## config.mk

```make
export PLATFORM = asap7
export DESIGN_NAME = or8_rr_arbiter
export DESIGN_NICKNAME = d
export VERILOG_FILES = /design/src/rtl/or8_rr_arbiter_pkg.sv /design/src/rtl/or8_rr_arbiter_or8way.sv /design/src/rtl/or8_rr_arbiter.sv
export SDC_FILE = /design/constraint.sdc
export NUM_CORES = 1
export LEC_CHECK = 0
export BUFFER_PORTS_ARGS = -buffer_cell BUFx2_ASAP7_75t_R
export CORE_UTILIZATION = 52
export CORNER = WC
export CTS_CLUSTER_SIZE = 12
export DETAILED_ROUTE_END_ITERATION = 10
export PLACE_DENSITY = 0.73
export SYNTH_ARGS = -nofsm -noshare
export SYNTH_HDL_FRONTEND = slang
export SYNTH_HIERARCHICAL = 1
export SYNTH_MINIMUM_KEEP_SIZE = 0
export SYNTH_SLANG_ARGS = --single-unit
```

## constraint.sdc

```tcl
# times in ps, capacitances in fF
create_clock -name CLK -period 890 [get_ports CLK]
set_input_delay 178 -clock CLK [delete_from_list [all_inputs] [get_ports CLK]]
set_output_delay 178 -clock CLK [all_outputs]
set_load 1 [all_outputs]
```

## src/rtl/or8_rr_arbiter_pkg.sv

```systemverilog
`default_nettype none
// ============================================================================
//  Module   : xiphos_arb_pkg
//  Purpose  : Shared types, constants and the rotating-priority pick helper
//             for the 8-way round-robin arbiter.
//  Revision : 1.0  initial release
// ============================================================================
package xiphos_arb_pkg;

   localparam int ARB_N   = 8;
   localparam int ARB_IDW = 3;

   typedef enum logic {ARB_IDLE, ARB_GRANT} arb_state_t;

   // Scan ptr, ptr+1, ... (mod 8); return {found, index of first set bit}.
   function automatic logic [ARB_IDW:0] rr_pick(input logic [ARB_N-1:0]   req,
                                                input logic [ARB_IDW-1:0] ptr);
      logic               found;
      logic [ARB_IDW-1:0] idx;
      logic [ARB_IDW-1:0] cand;
      found = 1'b0;
      idx   = '0;
      for (int k = 0; k < ARB_N; k++) begin
         cand = ptr + ARB_IDW'(k);
         if (!found && req[cand]) begin
            found = 1'b1;
            idx   = cand;
         end
      end
      return {found, idx};
   endfunction

endpackage
`default_nettype wire

```

## src/rtl/or8_rr_arbiter_or8way.sv

```systemverilog
`default_nettype none
// ============================================================================
//  Module   : OR8Way
//  Purpose  : 8-input OR reduction; flags that at least one request is set.
//  Revision : 1.0  initial release
// ============================================================================
module OR8Way (
   input  logic [7:0] X,
   output logic       OUT
);

   assign OUT = |X;

endmodule
`default_nettype wire

```

## src/rtl/or8_rr_arbiter.sv

```systemverilog
`default_nettype none
// ============================================================================
//  Module   : or8_rr_arbiter
//  Purpose  : 8-requester round-robin arbiter with registered one-hot grant,
//             hold-until-release ownership and back-to-back handover.
//  Options  : define ARB_TIMEOUT_EN to revoke a grant held for HOLD_MAX
//             consecutive cycles (TIMEOUT pulses); otherwise TIMEOUT is 0.
//  Revision : 1.0  initial release
// ============================================================================
module or8_rr_arbiter
   import xiphos_arb_pkg::*;
#(
   parameter int N        = ARB_N,
   parameter int HOLD_MAX = 16
) (
   input  logic               CLK,
   input  logic               RST,
   input  logic [N-1:0]       REQ,
   output logic [N-1:0]       GNT,
   output logic [ARB_IDW-1:0] GNT_ID,
   output logic               BUSY,
   output logic               TIMEOUT
);

   // Elaboration-time guard: the OR8Way front end fixes the width at 8.
   if (N != ARB_N || HOLD_MAX < 2) begin : g_param_check
      $error("or8_rr_arbiter: N must be 8 and HOLD_MAX must be >= 2");
   end

   arb_state_t         r_state,  w_state_nxt;
   logic [N-1:0]       r_gnt,    w_gnt_nxt;
   logic [ARB_IDW-1:0] r_gnt_id, w_gnt_id_nxt;
   logic [ARB_IDW-1:0] r_ptr,    w_ptr_nxt;
   logic               r_busy;
   logic               w_any_req;
   logic               w_found;
   logic [ARB_IDW-1:0] w_win;
   logic               w_owner_req;
   logic               w_expire;

   OR8Way u_or8way (
      .X   (REQ),
      .OUT (w_any_req)
   );

   // The current owner is masked out so a release or revoke hands over to
   // someone else; in IDLE r_gnt is zero so the mask is a no-op.
   assign {w_found, w_win} = rr_pick(REQ & ~r_gnt, r_ptr);
   assign w_owner_req      = REQ[r_gnt_id];

`ifdef ARB_TIMEOUT_EN
   localparam int c_hcw = $clog2(HOLD_MAX);

   logic [c_hcw-1:0] r_hc;
   logic             r_timeout;
   logic             w_hc_clr;

   assign w_expire = (r_state == ARB_GRANT) && w_owner_req &&
                     (r_hc == c_hcw'(HOLD_MAX - 1));
   // Every fresh grant (including re-grant after a revoke) restarts the count.
   assign w_hc_clr = (r_state == ARB_IDLE) || !w_owner_req || w_expire;

   // Hold counter and one-cycle revoke pulse.
   always_ff @(posedge CLK) begin
      if (RST) begin
         r_hc      <= '0;
         r_timeout <= 1'b0;
      end else begin
         r_timeout <= w_expire;
         if (w_hc_clr)
            r_hc <= '0;
         else
            r_hc <= r_hc + c_hcw'(1);
      end
   end

   assign TIMEOUT = r_timeout;
`else
   assign w_expire = 1'b0;
   assign TIMEOUT  = 1'b0;
`endif

   // State, grant, owner index, priority pointer and busy registers.
   always_ff @(posedge CLK) begin
      if (RST) begin
         r_state  <= ARB_IDLE;
         r_gnt    <= '0;
         r_gnt_id <= '0;
         r_ptr    <= '0;
         r_busy   <= 1'b0;
      end else begin
         r_state  <= w_state_nxt;
         r_gnt    <= w_gnt_nxt;
         r_gnt_id <= w_gnt_id_nxt;
         r_ptr    <= w_ptr_nxt;
         r_busy   <= |w_gnt_nxt;
      end
   end

   // Next-state: grant from IDLE, hold, hand over, re-grant or go idle.
   always_comb begin
      w_state_nxt  = r_state;
      w_gnt_nxt    = r_gnt;
      w_gnt_id_nxt = r_gnt_id;
      w_ptr_nxt    = r_ptr;
      case (r_state)
         ARB_IDLE: begin
            if (w_any_req) begin
               w_state_nxt  = ARB_GRANT;
               w_gnt_nxt    = N'(1) << w_win;
               w_gnt_id_nxt = w_win;
               w_ptr_nxt    = w_win + ARB_IDW'(1);
            end
         end
         ARB_GRANT: begin
            if (!w_owner_req || w_expire) begin
               if (w_found) begin
                  w_gnt_nxt    = N'(1) << w_win;
                  w_gnt_id_nxt = w_win;
                  w_ptr_nxt    = w_win + ARB_IDW'(1);
               end else if (w_expire) begin
                  // Nobody else waiting: the revoked owner keeps the resource.
                  w_ptr_nxt    = r_gnt_id + ARB_IDW'(1);
               end else begin
                  w_state_nxt  = ARB_IDLE;
                  w_gnt_nxt    = '0;
               end
            end
         end
         default: begin
            w_state_nxt = ARB_IDLE;
            w_gnt_nxt   = '0;
         end
      endcase
   end

   assign GNT    = r_gnt;
   assign GNT_ID = r_gnt_id;
   assign BUSY   = r_busy;

endmodule
`default_nettype wire
```

## asap7_excerpts/config.mk

```make
# From asap7/config.mk (excerpt)
# The design's config.mk overrides what is set with ?=.
export DONT_USE_CELLS          = *x1p*_ASAP7* *xp*_ASAP7*
export DONT_USE_CELLS          += SDF* ICG*
export IO_PLACER_H             ?= M4
export IO_PLACER_V             ?= M5
export PLACE_DENSITY ?= 0.60
export MIN_ROUTING_LAYER       ?= M2
export MIN_CLK_ROUTING_LAYER   ?= M4
export MAX_ROUTING_LAYER       ?= M7
```

## asap7_excerpts/tech.lef

```lef
# From asap7/lef/asap7_tech_1x_201209.lef (excerpt)
LAYER M1
  TYPE ROUTING ;
  DIRECTION VERTICAL ;
  PITCH 0.036 ;
  WIDTH 0.018 ;
END M1
LAYER M2
  TYPE ROUTING ;
  DIRECTION HORIZONTAL ;
  WIDTH 0.018 ;
  PITCH 0.045 0.036 ;
END M2
LAYER M3
  TYPE ROUTING ;
  DIRECTION VERTICAL ;
  PITCH 0.036 ;
  WIDTH 0.018 ;
END M3
LAYER M4
  TYPE ROUTING ;
  DIRECTION HORIZONTAL ;
  PITCH 0.048 ;
  WIDTH 0.024 ;
END M4
LAYER M5
  TYPE ROUTING ;
  DIRECTION VERTICAL ;
  PITCH 0.048 ;
  WIDTH 0.024 ;
END M5
LAYER M6
  TYPE ROUTING ;
  DIRECTION HORIZONTAL ;
  PITCH 0.064 ;
  WIDTH 0.032 ;
END M6
LAYER M7
  TYPE ROUTING ;
  DIRECTION VERTICAL ;
  PITCH 0.064 ;
  WIDTH 0.032 ;
  TYPE ROUTING ;
  DIRECTION VERTICAL ;
END M7
# From asap7/lef/asap7sc7p5t_28_R_1x_220121a.lef (excerpt)
SITE asap7sc7p5t
  CLASS CORE ;
  SIZE 0.054 BY 0.270 ;
END asap7sc7p5t
```

## asap7_excerpts/setRC.tcl

```tcl
# From asap7/setRC.tcl (excerpt)
# Resistance in kohm and capacitance in fF, per um of wire. Final timing uses extracted values instead.
set_layer_rc -layer M2 -resistance 4.62311E-02 -capacitance 1.84542E-01
set_layer_rc -layer M3 -resistance 3.63251E-02 -capacitance 1.53955E-01
set_layer_rc -layer M4 -resistance 2.03083E-02 -capacitance 1.89434E-01
set_layer_rc -layer M5 -resistance 1.93005E-02 -capacitance 1.71593E-01
set_layer_rc -layer M6 -resistance 1.18619E-02 -capacitance 1.76146E-01
set_layer_rc -layer M7 -resistance 1.25311E-02 -capacitance 1.47030E-01
set_wire_rc -signal -resistance 3.23151E-02 -capacitance 1.73323E-01
set_wire_rc -clock -resistance 5.13971E-02 -capacitance 1.44549E-01
```

## asap7_excerpts/cells.lib

```liberty
/* Excerpt of the cell library that the flow read, with its values unchanged. It holds, for a
   selection of cell families, the type with the most total area after synthesis of run 1. Some
   cells of the worst setup path after layout of run 1 are included. Some of that path's arcs have
   their delay table, in full. Of an arc's conditions, only those that set its delay on the path are
   kept. The other tables are samples, cut to their first index points. All files have the units and
   conditions of the first. Everything else is left out. */
/* asap7/lib/NLDM/asap7sc7p5t_AO_RVT_SS_nldm_211120.lib.gz */
library (asap7sc7p5t_AO_RVT_SS_nldm_211120) {
  delay_model : table_lookup;
  capacitive_load_unit (1,ff);
  leakage_power_unit : "1pW";
  time_unit : "1ps";
  voltage_unit : "1V";
  nom_temperature : 100;
  nom_voltage : 0.63;
  operating_conditions (PVT_0P63V_100C) {
    process : 1;
    temperature : 100;
    voltage : 0.63;
  }
  cell (AO21x1_ASAP7_75t_R) {
    area : 0.08748;
    leakage_power () {
      value : 1595.57;
    }
    pin (Y) {
      direction : output;
      function : "(A1 * A2) + (B)";
    }
    pin (A1) {
      direction : input;
      capacitance : 0.514506;
    }
    pin (A2) {
      direction : input;
      capacitance : 0.528252;
    }
    pin (B) {
      direction : input;
      capacitance : 0.529141;
    }
  }
}
/* asap7/lib/NLDM/asap7sc7p5t_SEQ_RVT_SS_nldm_220123.lib */
library (asap7sc7p5t_SEQ_RVT_SS_nldm_220123) {
  power_lut_template (passive_power_template_7x1) {
    variable_1 : input_transition_time;
  }
  cell (DFFHQNx1_ASAP7_75t_R) {
    area : 0.2916;
    leakage_power () {
      value : 3148.24;
    }
    pin (QN) {
      direction : output;
      function : "IQN";
    }
    pin (CLK) {
      direction : input;
      capacitance : 0.446638;
      internal_power () {
        when : "(!D * !QN)";
        fall_power (passive_power_template_7x1) {
          index_1 ("5, 10, 20");
          values ( \
            "0.451302, 0.449199, 0.445102" \
          );
        }
      }
    }
    pin (D) {
      direction : input;
      capacitance : 0.524726;
    }
    ff (IQN,IQNN) {
      clocked_on : "CLK";
      next_state : "!D";
    }
  }
}
/* asap7/lib/NLDM/asap7sc7p5t_SIMPLE_RVT_SS_nldm_211120.lib.gz */
library (asap7sc7p5t_SIMPLE_RVT_SS_nldm_211120) {
  lu_table_template (delay_template_7x7_x1) {
    variable_1 : input_net_transition;
    variable_2 : total_output_net_capacitance;
  }
  cell (AND2x2_ASAP7_75t_R) {
    area : 0.08748;
    leakage_power () {
      value : 2258.46;
    }
    pin (Y) {
      direction : output;
      function : "(A * B)";
    }
    pin (A) {
      direction : input;
      capacitance : 0.447496;
    }
    pin (B) {
      direction : input;
      capacitance : 0.490388;
    }
  }
  cell (AND3x1_ASAP7_75t_R) {
    area : 0.08748;
    pin (Y) {
      direction : output;
      function : "(A * B * C)";
      timing () {
        related_pin : "A";
        timing_sense : positive_unate;
        timing_type : combinational;
        cell_rise (delay_template_7x7_x1) {
          index_1 ("5, 10, 20, 40, 80, 160, 320");
          index_2 ("0.72, 1.44, 2.88, 5.76, 11.52, 23.04, 46.08");
          values ( \
            "32.363, 38.2503, 48.4639, 67.4339, 104.471, 178.087, 325.214", \
            "33.5846, 39.4372, 49.68, 68.6199, 105.639, 179.299, 326.463", \
            "36.3848, 42.2546, 52.4902, 71.4648, 108.483, 182.143, 329.266", \
            "42.2451, 48.0964, 58.3239, 77.2968, 114.34, 188.013, 335.146", \
            "51.2541, 57.2655, 67.7861, 86.8712, 123.962, 197.656, 344.785", \
            "64.2065, 70.3738, 81.1003, 100.238, 137.65, 211.459, 358.514", \
            "83.2078, 89.9313, 100.73, 120.083, 157.588, 231.931, 379.383" \
          );
        }
      }
    }
    pin (A) {
      direction : input;
      capacitance : 0.548668;
    }
    pin (B) {
      direction : input;
      capacitance : 0.511133;
    }
    pin (C) {
      direction : input;
      capacitance : 0.510343;
    }
  }
  cell (OR3x1_ASAP7_75t_R) {
    area : 0.08748;
    pin (Y) {
      direction : output;
      function : "(A) + (B) + (C)";
      timing () {
        related_pin : "A";
        timing_sense : positive_unate;
        timing_type : combinational;
        cell_rise (delay_template_7x7_x1) {
          index_1 ("5, 10, 20, 40, 80, 160, 320");
          index_2 ("0.72, 1.44, 2.88, 5.76, 11.52, 23.04, 46.08");
          values ( \
            "19.2508, 24.1277, 33.4729, 51.9733, 88.7676, 162.32, 309.397", \
            "20.996, 25.8969, 35.2861, 53.7709, 90.582, 164.125, 311.192", \
            "24.4764, 29.3513, 38.6338, 57.1479, 93.9769, 167.518, 314.589", \
            "29.8602, 34.7739, 44.2274, 62.7723, 99.6396, 173.184, 320.258", \
            "37.109, 42.1131, 51.5927, 70.1864, 107.098, 180.652, 327.74", \
            "46.7594, 51.9287, 61.4441, 80.0881, 117.126, 190.811, 337.932", \
            "58.7727, 64.4175, 74.1775, 92.8254, 129.798, 203.563, 350.795" \
          );
        }
      }
    }
    pin (A) {
      direction : input;
      capacitance : 0.549179;
    }
    pin (B) {
      direction : input;
      capacitance : 0.510903;
    }
    pin (C) {
      direction : input;
      capacitance : 0.511424;
    }
  }
  cell (XNOR2x2_ASAP7_75t_R) {
    area : 0.16038;
    pin (Y) {
      direction : output;
      function : "(A * B) + (!A * !B)";
      timing () {
        related_pin : "B";
        timing_sense : negative_unate;
        timing_type : combinational;
        when : "!A";
        cell_fall (delay_template_7x7_x1) {
          index_1 ("5, 10, 20, 40, 80, 160, 320");
          index_2 ("1.44, 2.88, 5.76, 11.52, 23.04, 46.08, 92.16");
          values ( \
            "51.3078, 56.915, 65.9731, 81.4372, 110.101, 166.17, 277.841", \
            "52.9318, 58.5412, 67.5719, 83.0683, 111.733, 167.797, 279.48", \
            "55.9515, 61.5495, 70.5937, 86.0931, 114.759, 170.833, 282.501", \
            "61.3654, 66.9726, 76.0082, 91.496, 120.165, 176.244, 287.913", \
            "69.093, 74.6678, 83.7015, 99.2027, 127.833, 183.915, 295.574", \
            "80.7825, 86.3606, 95.3609, 110.77, 139.363, 195.42, 307.062", \
            "97.6364, 103.203, 112.251, 127.734, 156.332, 212.305, 323.952" \
          );
        }
      }
    }
    pin (A) {
      direction : input;
      capacitance : 0.902191;
    }
    pin (B) {
      direction : input;
      capacitance : 0.858791;
    }
  }
}
```

**Cells and area after synthesis of run 1, for the excerpt's cell types**

Instances and area:

| cell | count | area (µm²) |
|---|---|---|
| DFFHQNx1 | 16 | 4.666 |
| AND2x2 | 32 | 2.799 |
| AO21x1 | 27 | 2.362 |
| AND3x1 | 24 | 2.100 |
| OR3x1 | 13 | 1.137 |
| XNOR2x2 | 5 | 0.802 |
| types not in the excerpt (40) | 168 | 18.721 |
| all cells | 285 | 32.586 |

**Cell delays on the worst setup path of the routed design of run 1**

Loads are pin plus wire capacitance. Wire resistance can move a delay away from a plain table lookup.

- Path type: register to register
- Clock arrival at the launching flip-flop: 62.6 ps

Arc by arc:

| cell | timing arc | edge in and out | input wire delay (ps) | slew at the input (ps) | fanout | load capacitance (fF) | cell delay (ps) | arrival at the output (ps) |
|---|---|---|---|---|---|---|---|---|
| DFFHQNx2 | CLK -> QN | rise -> fall | 0.0 | 40.4 | 11 | 8.46 | 134.0 | 196.6 |
| INVx1 | A -> Y | fall -> rise | 0.4 | 80.3 | 13 | 9.55 | 94.2 | 291.3 |
| BUFx2 | A -> Y | rise -> rise | 1.6 | 151.5 | 8 | 7.84 | 81.2 | 374.0 |
| AND3x1 | A -> Y | rise -> rise | 1.0 | 66.1 | 1 | 0.53 | 46.5 | 421.5 |
| AO221x1 | C -> Y | rise -> rise | 0.0 | 19.5 | 3 | 2.16 | 40.4 | 462.0 |
| OA21x2 | A2 -> Y | rise -> rise | 0.1 | 41.3 | 5 | 3.43 | 48.6 | 510.7 |
| OR5x1 | B -> Y | rise -> rise | 0.2 | 35.0 | 5 | 3.61 | 54.7 | 565.7 |
| OR3x1 | A -> Y | rise -> rise | 0.6 | 60.0 | 1 | 0.60 | 32.7 | 598.9 |
| AND3x1 | C -> Y | rise -> rise | 0.0 | 14.9 | 11 | 10.18 | 97.9 | 696.8 |
| XNOR2x2 | B -> Y | rise -> fall | 3.9 | 160.0 | 1 | 0.78 | 78.2 | 779.0 |
| OA21x2 | A2 -> Y | fall -> fall | 0.1 | 17.8 | 1 | 0.93 | 37.8 | 816.8 |
| OAI21x1 | A2 -> Y | fall -> rise | 0.1 | 15.1 | 1 | 0.60 | 16.9 | 833.7 |
| OA21x2 | A2 -> Y | rise -> rise | 0.0 | 22.6 | 1 | 0.57 | 31.8 | 865.6 |

- Data arrival time: 865.6 ps
- Required time: 938.6 ps
- Setup slack: 73.0 ps

==> metrics, run 1 <==
row count=29; DP HPWL=582 um; FILL cells=362; Worst-Skew Late Latency=65 ps; DRT Pass-1 Iters=3; CTS root buf=BUFx2; clk_skew=6.39 ps; Crit path required time=939 ps; total setup buffers inserted after CTS=0; M3 wire len=369 um; library cells used by synthesis=46; gr usage total=8.95%; max-slew violations=0; Final Hold Fails=0; DR DRC count=0; diodes inserted=0; Synth Cell Area=32.6 um^2; register area share after synthesis=14.3%; M2 wire length=278 um; setup violators final=0; Worst Path Class, Setup=reg -> reg; Mapped Cells=285; flops & latches, synth=16; Crit Path Max Fanout=13; # hold bufs at CTS=0; YS warnings=33; largest net degree at the start of global routing=16; Startpoint Class=flip-flop; CTS tree=built; Area Growth Syn to Fin=6.35%; first-pass GRT wire length=1170 um; routed wire length=723 um; min cycle time layout=817 ps; Post-layout nets=310; r2r setup slk=73 ps; Initial Utilization=52.8%; via count=2738; CP Capture Type=flip-flop; unrepaired setup endpoints after global routing=no; Final Wtd Congestion=0.641; post-layout util=56.1%; Port Buf Inserts=21; die area=98.3 um^2; worst slew pin tran=160 ps; ys async rst share=0%; critical path data arrival time=866 ps; Mapped Nets=295; global route overflow=0; status=completed; Core Area=61.7 um^2; Max Fclk=1220 MHz; Clock transition at path regs=44 ps; CTS buffer count=3; Avg WL per Cell=2.03 um; synthesized area per cell=0.114 um^2; vias in the first global route=2481; Fin Setup TNS=0 ps; share of layout cells above drive strength 1=39.5%; die width=9.92 um; Die Ht=9.92 um; normalized max-slew margin=50.0%; H-tree levels=1; initial drt markers=39; Post-synth top flop=DFFHQNx1; via density per instance=7.67; Clock Path Buffers=2; clock sink total=16; I/O pins=23; max-cap violation count=0; Antenna Nets Post-Route=0; Final Cycle Share=91.8%; wire length on M4=60 um; worst hold path type=reg -> reg; Post-CTS Resized=0
==> routing by layer <==
layer | vias to the layer above | global-route usage, % | part of all wire (%)
M7 | - | 0 | 0
M6 | 0 | 0 | 0
M5 | 0 | 1.64 | 2.1
M4 | 18 | 1.49 | 8.3
M3 | 168 | 19.2 | 51
M2 | 1485 | 20.6 | 38
M1 | 1067 | - | -
==> state kept, by name (all words and copies together) (netlist names) <==
name     flops
GNT          8
GNT_ID       3
r_ptr        3
BUSY         1
r_state      1
==> area by class of cell <==
class	instances	area, um^2	area share, %
Sequential cell	16	4.68	13.5
Inverter	21	0.933	2.69
Tap cell	58	1.69	4.88
Multi-Input combinational cell	230	25.0	72.3
Clock buffer	4	0.292	0.841
Tie cell	1	0.0437	0.126
Timing Repair Buffer	27	1.97	5.68
==> cell usage in the layout, fill, tap and decap left out, types with 7 or more instances in the layout <==
cell	count
NOR2x1	12
BUFx2	31
AO21x1	27
AND4x1	7
INVx1	20
DFFHQNx1	15
AND2x2	32
OR3x1	13
AND3x1	24
OA211x2	8
OA21x2	14
NAND2x1	12
AOI21x1	7
OR2x2	7
==> metrics by stage <==
step           worst slack (ps)  hold WS (ps)  area [um^2]  std cells
2_1_floorplan               157           104         32.6        285
3_3_place_gp               92.0           110         34.4        353
3_5_place_dp               85.1           110         34.4        353
4_1_cts                    86.4           111         34.7        357
5_1_grt                    49.9           117         34.7        357
6_report                   73.0           110         34.7        357
==> kinds of logic after synthesis <==
| kind of cell | Yosys count | share of synthesized area (%) |
|---|---|---|
| flip-flops | 16 | 14.3 |
| buffers and inverters | 38 | 8.68 |
| AO/OA/AOI/OAI | 95 | 35.6 |
| other | 1 | 0.134 |
| XOR/XNOR | 8 | 3.98 |
| AND/OR/NAND/NOR | 127 | 37.3 |
==> critical path: stages, from the launching register on <==
cell      delay [ps]
DFFHQNx2         134
INVx1             94
BUFx2             81
AND3x1            47
AO221x1           40
OA21x2            49
OR5x1             55
OR3x1             33
AND3x1            98
XNOR2x2           78
OA21x2            38
OAI21x1           17
OA21x2            32
==> cell usage after synthesis, types with 8 or more instances <==
master,n,area (um^2)
NOR2x1,12,1.05
OR3x1,13,1.14
AND3x1,24,2.10
OA211x2,8,0.933
BUFx2,8,0.583
OA21x2,14,1.43
INVx1,20,0.875
AO21x1,27,2.36
AND2x2,32,2.80
NAND2x1,12,1.05
DFFHQNx1,16,4.67
==> worst paths after layout <==
| kind | start | to | cells after the start |
|---|---|---|---|
| min reg2reg | GNT_ID[2] | GNT_ID[2] | 2 |
| max | r_ptr[0] | BUSY | 12 |
| min | GNT_ID[2] | GNT_ID[2] | 2 |
| max reg2reg | r_ptr[0] | BUSY | 12 |
Power of run 1 is left out: the tool's default activity adds up to more than one toggle a clock period on the data nets, which glitch-free logic cannot reach.
==> run 2: changes to the inputs <==
--- a/config.mk
+++ b/config.mk
@@ -6,11 +6,11 @@
 export NUM_CORES = 1
 export LEC_CHECK = 0
 export BUFFER_PORTS_ARGS = -buffer_cell BUFx2_ASAP7_75t_R
-export CORE_UTILIZATION = 52
+export CORE_UTILIZATION = 55
 export CORNER = WC
 export CTS_CLUSTER_SIZE = 12
 export DETAILED_ROUTE_END_ITERATION = 10
-export PLACE_DENSITY = 0.73
+export PLACE_DENSITY = 0.76
 export SYNTH_ARGS = -nofsm -noshare
 export SYNTH_HDL_FRONTEND = slang
 export SYNTH_HIERARCHICAL = 1
==> constraint.sdc (replaced) <==
# times in ps, capacitances in fF
create_clock -name CLK -period 927 [get_ports CLK]
set_input_delay 185.4 -clock CLK [delete_from_list [all_inputs] [get_ports CLK]]
set_output_delay 185.4 -clock CLK [all_outputs]
set_load 1 [all_outputs]
==> run 2 against run 1 <==
Sequential cell count unchanged. Non-clock buffer count decreased by 3. Setup slack improved by 24 ps. Register-to-register slack improved by 24 ps. Clock skew decreased by 0.80 ps. Count of clock-buffer cells in the layout unchanged. Global-route usage increased by 0.28 points. Maximum frequency decreased by 1.6%. Critical path depth unchanged. Routed wire length increased by 0.55%.
==> metrics, run 2 (synthesized netlist as in run 1, its figures left out) <==
routed wire length=727 um (+0.55%); Final Cycle Share=89.5% (-2.3 points); HP Start=GNT_ID[2]; Crit path required time=971 ps (+32 ps); unrepaired setup endpoints after global routing=no; Clock Path Buffers=2 (unchanged); Non-Filler Instances=352 (-1.4%); die width=9.70 um (-2.2%); gr usage total=9.23% (+0.28 points); via density per instance=7.77 (+1.3%); initial drt markers=49 (+26%); Endpoint, Worst Hold=GNT_ID[2]; setup violators final=0 (unchanged); Worst Hold Path Cells=2 (unchanged); DP HPWL=576 um (-1.0%); total setup buffers inserted after CTS=0 (unchanged); Startpoint Class=flip-flop; commonest non-fill, non-tap cell in the layout=AND2x2; r2r setup slk=97 ps (+24 ps); vias in the first global route=2473 (-0.32%); reg2reg path depth=12 (unchanged); post-layout util=59.4% (+3.2 points); max-cap violation count=0 (unchanged); die area=94.0 um^2 (-4.4%); # hold bufs at CTS=0 (unchanged); Worst Path Class, Setup=reg -> reg; Clock transition at path regs=45 ps (about the same); CTS buffer count=3 (unchanged); Final Wtd Congestion=0.607 (-5.3%); H-tree levels=1 (unchanged); status=completed; DR DRC count=0 (unchanged); Post-CTS Resized=0 (unchanged); min cycle time layout=830 ps (+13.0 ps); diodes inserted=0 (unchanged); worst hold path type=reg -> reg; Worst-Skew Late Latency=64 ps (about the same); clock sink total=16 (unchanged); Avg WL per Cell=2.07 um (+2.0%); max-slew violations=0 (unchanged); worst slew pin tran=260 ps (+99.6 ps); I/O pins=23 (unchanged); hold_ws=109 ps (-1.03 ps); number of flip-flops under the largest register name=8 (unchanged); first-pass GRT wire length=1150 um (-1.6%); CP Capture Type=flip-flop; placed cell count=348 (-1.4%); CTS root buf=BUFx2; critical path data arrival time=874 ps (+8 ps); share of layout cells above drive strength 1=38.9% (-0.61 points); Fin Setup TNS=0 ps (unchanged); DRT Pass-1 Iters=4 (+1); Slowest Stage Delay on Critical Path=106 ps (-28 ps); Worst path slowest cell=BUFx2; Initial Utilization=56.2% (+3.4 points); Crit Reg-Reg Endpoint=GNT[6]; via count=2735 (-0.11%); Crit Path Max Fanout=29 (+16); Port Buf Inserts=21 (unchanged); clk_skew=5.58 ps (-0.802 ps); global route overflow=0 (unchanged); largest net degree at the start of global routing=30 (+14); reg2reg start=r_ptr[0]; CTS tree=built; Core Area=58.0 um^2 (-6.1%); normalized max-slew margin=18.8% (-31 points); Post-layout nets=307 (-0.97%); row count=28 (-3.4%); Final Hold Fails=0 (unchanged); Antenna Nets Post-Route=0 (unchanged); commonest cells after routing, fill and taps aside=32 x AND2x2, 27 x AO21x1, 27 x BUFx2; most used cell, CP=OR3x1; Max Fclk=1200 MHz (-1.6%); Die Ht=9.70 um (-2.2%); Area Growth Syn to Fin=5.64%; worst-path cell chain=BUFx2 > AND2x2 > XNOR2x2 > OR3x1 > AND4x1 > OR5x1 > OR3x1 > AND3x1 > OR2x2 > OR3x1 > OA21x2 > NOR2x1
[run 2: worst max-delay path by stage]
stage                           to     start  depth (start not counted)  slack (ps)
final                       GNT[6]  r_ptr[0]                         12          97
after global routing        GNT[6]  r_ptr[0]                         12          83
after CTS                   GNT[6]  r_ptr[0]                         12         107
after detailed placement    GNT[6]  r_ptr[0]                         12         114
after global placement      GNT[6]    REQ[7]                         12         121
after floorplan           r_ptr[1]    REQ[7]                         12         186
[run 2: final cells by class]
type	instances	area, um^2
Tie cell	1	0.0437
Clock buffer	4	0.335
Timing Repair Buffer	24	1.75
Multi-Input combinational cell	230	25.0
Tap cell	56	1.63
Inverter	21	0.933
Fill cell	321	23.5
Sequential cell	16	4.68
[run 2: per-layer routing]
layer  track usage [%]  wire (um)  vias to the layer above
M7                   0          0                        -
M6                   0          0                        0
M5                2.86         26                        0
M4                1.22         59                       26
M3                19.7        374                      154
M2                20.6        266                     1496
M1                   -          -                     1059
[run 2: through the flow]
step / area (um^2) / setup slack (ps)
3_5_place_dp: 34.1 / 114
4_1_cts: 34.4 / 107
2_1_floorplan: 32.6 / 186
5_1_grt: 34.4 / 82.7
3_3_place_gp: 34.1 / 121
6_report: 34.4 / 97.0
[run 2: critical path: cells and delay by family, from the launching register on]
family                    cells  cell delay [ps]
AOI/OAI and AO/OA             1               28
xor gates and xnor gates      1               78
buffers and inverters         1              106
DFF                           1               91
and+or+nand+nor               9              497
Power of run 2 is left out for the same reason.
==> run 3: changes to the inputs <==
--- a/config.mk
+++ b/config.mk
@@ -6,6 +6,7 @@
 export NUM_CORES = 1
 export LEC_CHECK = 0
 export BUFFER_PORTS_ARGS = -buffer_cell BUFx2_ASAP7_75t_R
+export CORE_ASPECT_RATIO = 0.7
 export CORE_UTILIZATION = 55
 export CORNER = WC
 export CTS_CLUSTER_SIZE = 12
==> run 3 against run 2 <==
First-iteration DRC count increased by 86%. Critical path type unchanged. Clock skew is 0.27 ps higher. Count of clock-buffer cells in the layout unchanged. Routed wire length is 3.3% higher. Maximum frequency is 0.56% higher. Worst hold slack gained 5.6 ps. Die area is 0.51% higher.
==> metrics, run 3 (synthesized netlist as in run 1, its figures left out) <==
total setup buffers inserted after CTS=0 (unchanged); critical path data arrival time=872 ps (-2 ps); worst hold path type=reg -> reg; Avg WL per Cell=2.18 um (+5.7%); clk_skew=5.85 ps (+0.268 ps); clock sink total=16 (unchanged); multi-input logic area=25.0 um^2 (unchanged); Final Hold Fails=0 (unchanged); Max Fclk=1210 MHz (+0.56%); CTS buffer count=3 (unchanged); DRT Pass-1 Iters=3 (-1); reg2reg path depth=12 (unchanged); Die Ht=8.44 um (-13%); hold_ws=114 ps (+5.60 ps); Worst-Skew Late Latency=67 ps (+3 ps); r2r setup slk=102 ps (+5 ps); Port Buf Inserts=21 (unchanged); first-pass GRT wire length=1180 um (+2.1%); initial drt markers=91 (+86%); Post-layout nets=309 (+0.65%); setup violators final=0 (unchanged); Final Wtd Congestion=0.617 (+1.5%); global route overflow=0 (unchanged); Final Cycle Share=89.0% (-0.50 points); CP Capture Type=flip-flop; post-route setup slack=102 ps (+4.62 ps); Clock transition at path regs=47 ps (+3 ps); row count=23 (-18%); CTS root buf=BUFx2; die area=94.5 um^2 (+0.51%); routed wire length=751 um (+3.3%); commonest non-fill, non-tap cell in the layout=AND2x2; max-slew violations=0 (unchanged); Crit Path Max Fanout=29 (unchanged); commonest cells after routing, fill and taps aside=32 x AND2x2, 29 x BUFx2, 27 x AO21x1; CTS tree=built; number of flip-flops under the largest register name=8 (unchanged); min cycle time layout=825 ps (-4.62 ps); DP Area=33.9 um^2 (-0.43%); gr usage total=9.84% (+0.61 points); H-tree levels=1 (unchanged); largest net degree at the start of global routing=30 (unchanged); Crit Reg-Reg Endpoint=GNT[6]; I/O pins=23 (unchanged); FILL cells=332 (+3.4%); Antenna Nets Post-Route=0 (unchanged); Startpoint Class=flip-flop; design area=34.3 um^2 (-0.42%); worst slew pin tran=186 ps (-73.7 ps); DR DRC count=0 (unchanged); via density per instance=8.04 (+3.4%); Initial Utilization=57.5% (+1.3 points); via count=2765 (+1.1%); Fin Setup TNS=0 ps (unchanged); register area=4.68 um^2 (unchanged); diodes inserted=0 (unchanged); max-cap violation count=0 (unchanged); status=completed; Critical Path Start=r_ptr[0]; Post-CTS Resized=0 (unchanged); dpl ws=114 ps (+0.129 ps); DP HPWL=606 um (+5.2%); Crit path required time=974 ps (+3 ps); Core Area=56.7 um^2 (-2.2%); normalized max-slew margin=41.9% (+23 points); critical path endpoint=GNT[6]; reg2reg start=r_ptr[0]; Area Growth Syn to Fin=5.19%; die width=11.2 um (+15%); share of layout cells above drive strength 1=39.3% (+0.41 points); unrepaired setup endpoints after global routing=no; vias in the first global route=2382 (-3.7%); Worst Path Class, Setup=reg -> reg; # hold bufs at CTS=0 (unchanged); Clock Path Buffers=2 (unchanged)
-- run 3: worst min path at each step --
stage,start,end,cells after the start
2_1_floorplan,GNT_ID[2],GNT_ID[2],2
3_3_place_gp,GNT_ID[2],GNT_ID[2],2
3_5_place_dp,GNT_ID[2],GNT_ID[2],2
4_1_cts,GNT_ID[2],GNT_ID[2],2
5_1_grt,GNT_ID[2],GNT_ID[2],2
6_report,GNT_ID[2],GNT_ID[2],2
-- run 3: cell type report --
class | count | share of cell area [%]
tie | 1 | 0.128
sequential | 16 | 13.7
timing repair buffer | 26 | 5.53
multi-input combinational | 230 | 73.1
tap | 46 | 3.91
inverter | 21 | 2.72
clock buffer | 4 | 0.978
-- run 3: critical path: stages (launching register included) --
cell and delay (ps):
DFFHQNx2 91, BUFx2 104, AND2x2 70, XNOR2x2 78
OR3x1 49, AND4x1 39, OR5x1 97, OR3x1 52
AND3x1 69, OR2x2 59, OR3x1 46, OA21x2 28
NOR2x1 16
-- run 3: metal layers --
metal	routed length [um]	vias up	track usage, %
M1	-	1064	-
M2	308	1443	26.9
M3	305	239	16.3
M4	124	19	3.23
M5	12	0	1.35
M6	0	0	0
M7	0	-	0
-- run 3: metrics by stage --
step	utilization, %	std cells
floorplan	-	285
global placement	59.9	340
detailed placement	59.9	340
CTS	60.5	344
global route	60.5	344
finish	60.5	344
Power of run 3 is left out for the same reason.
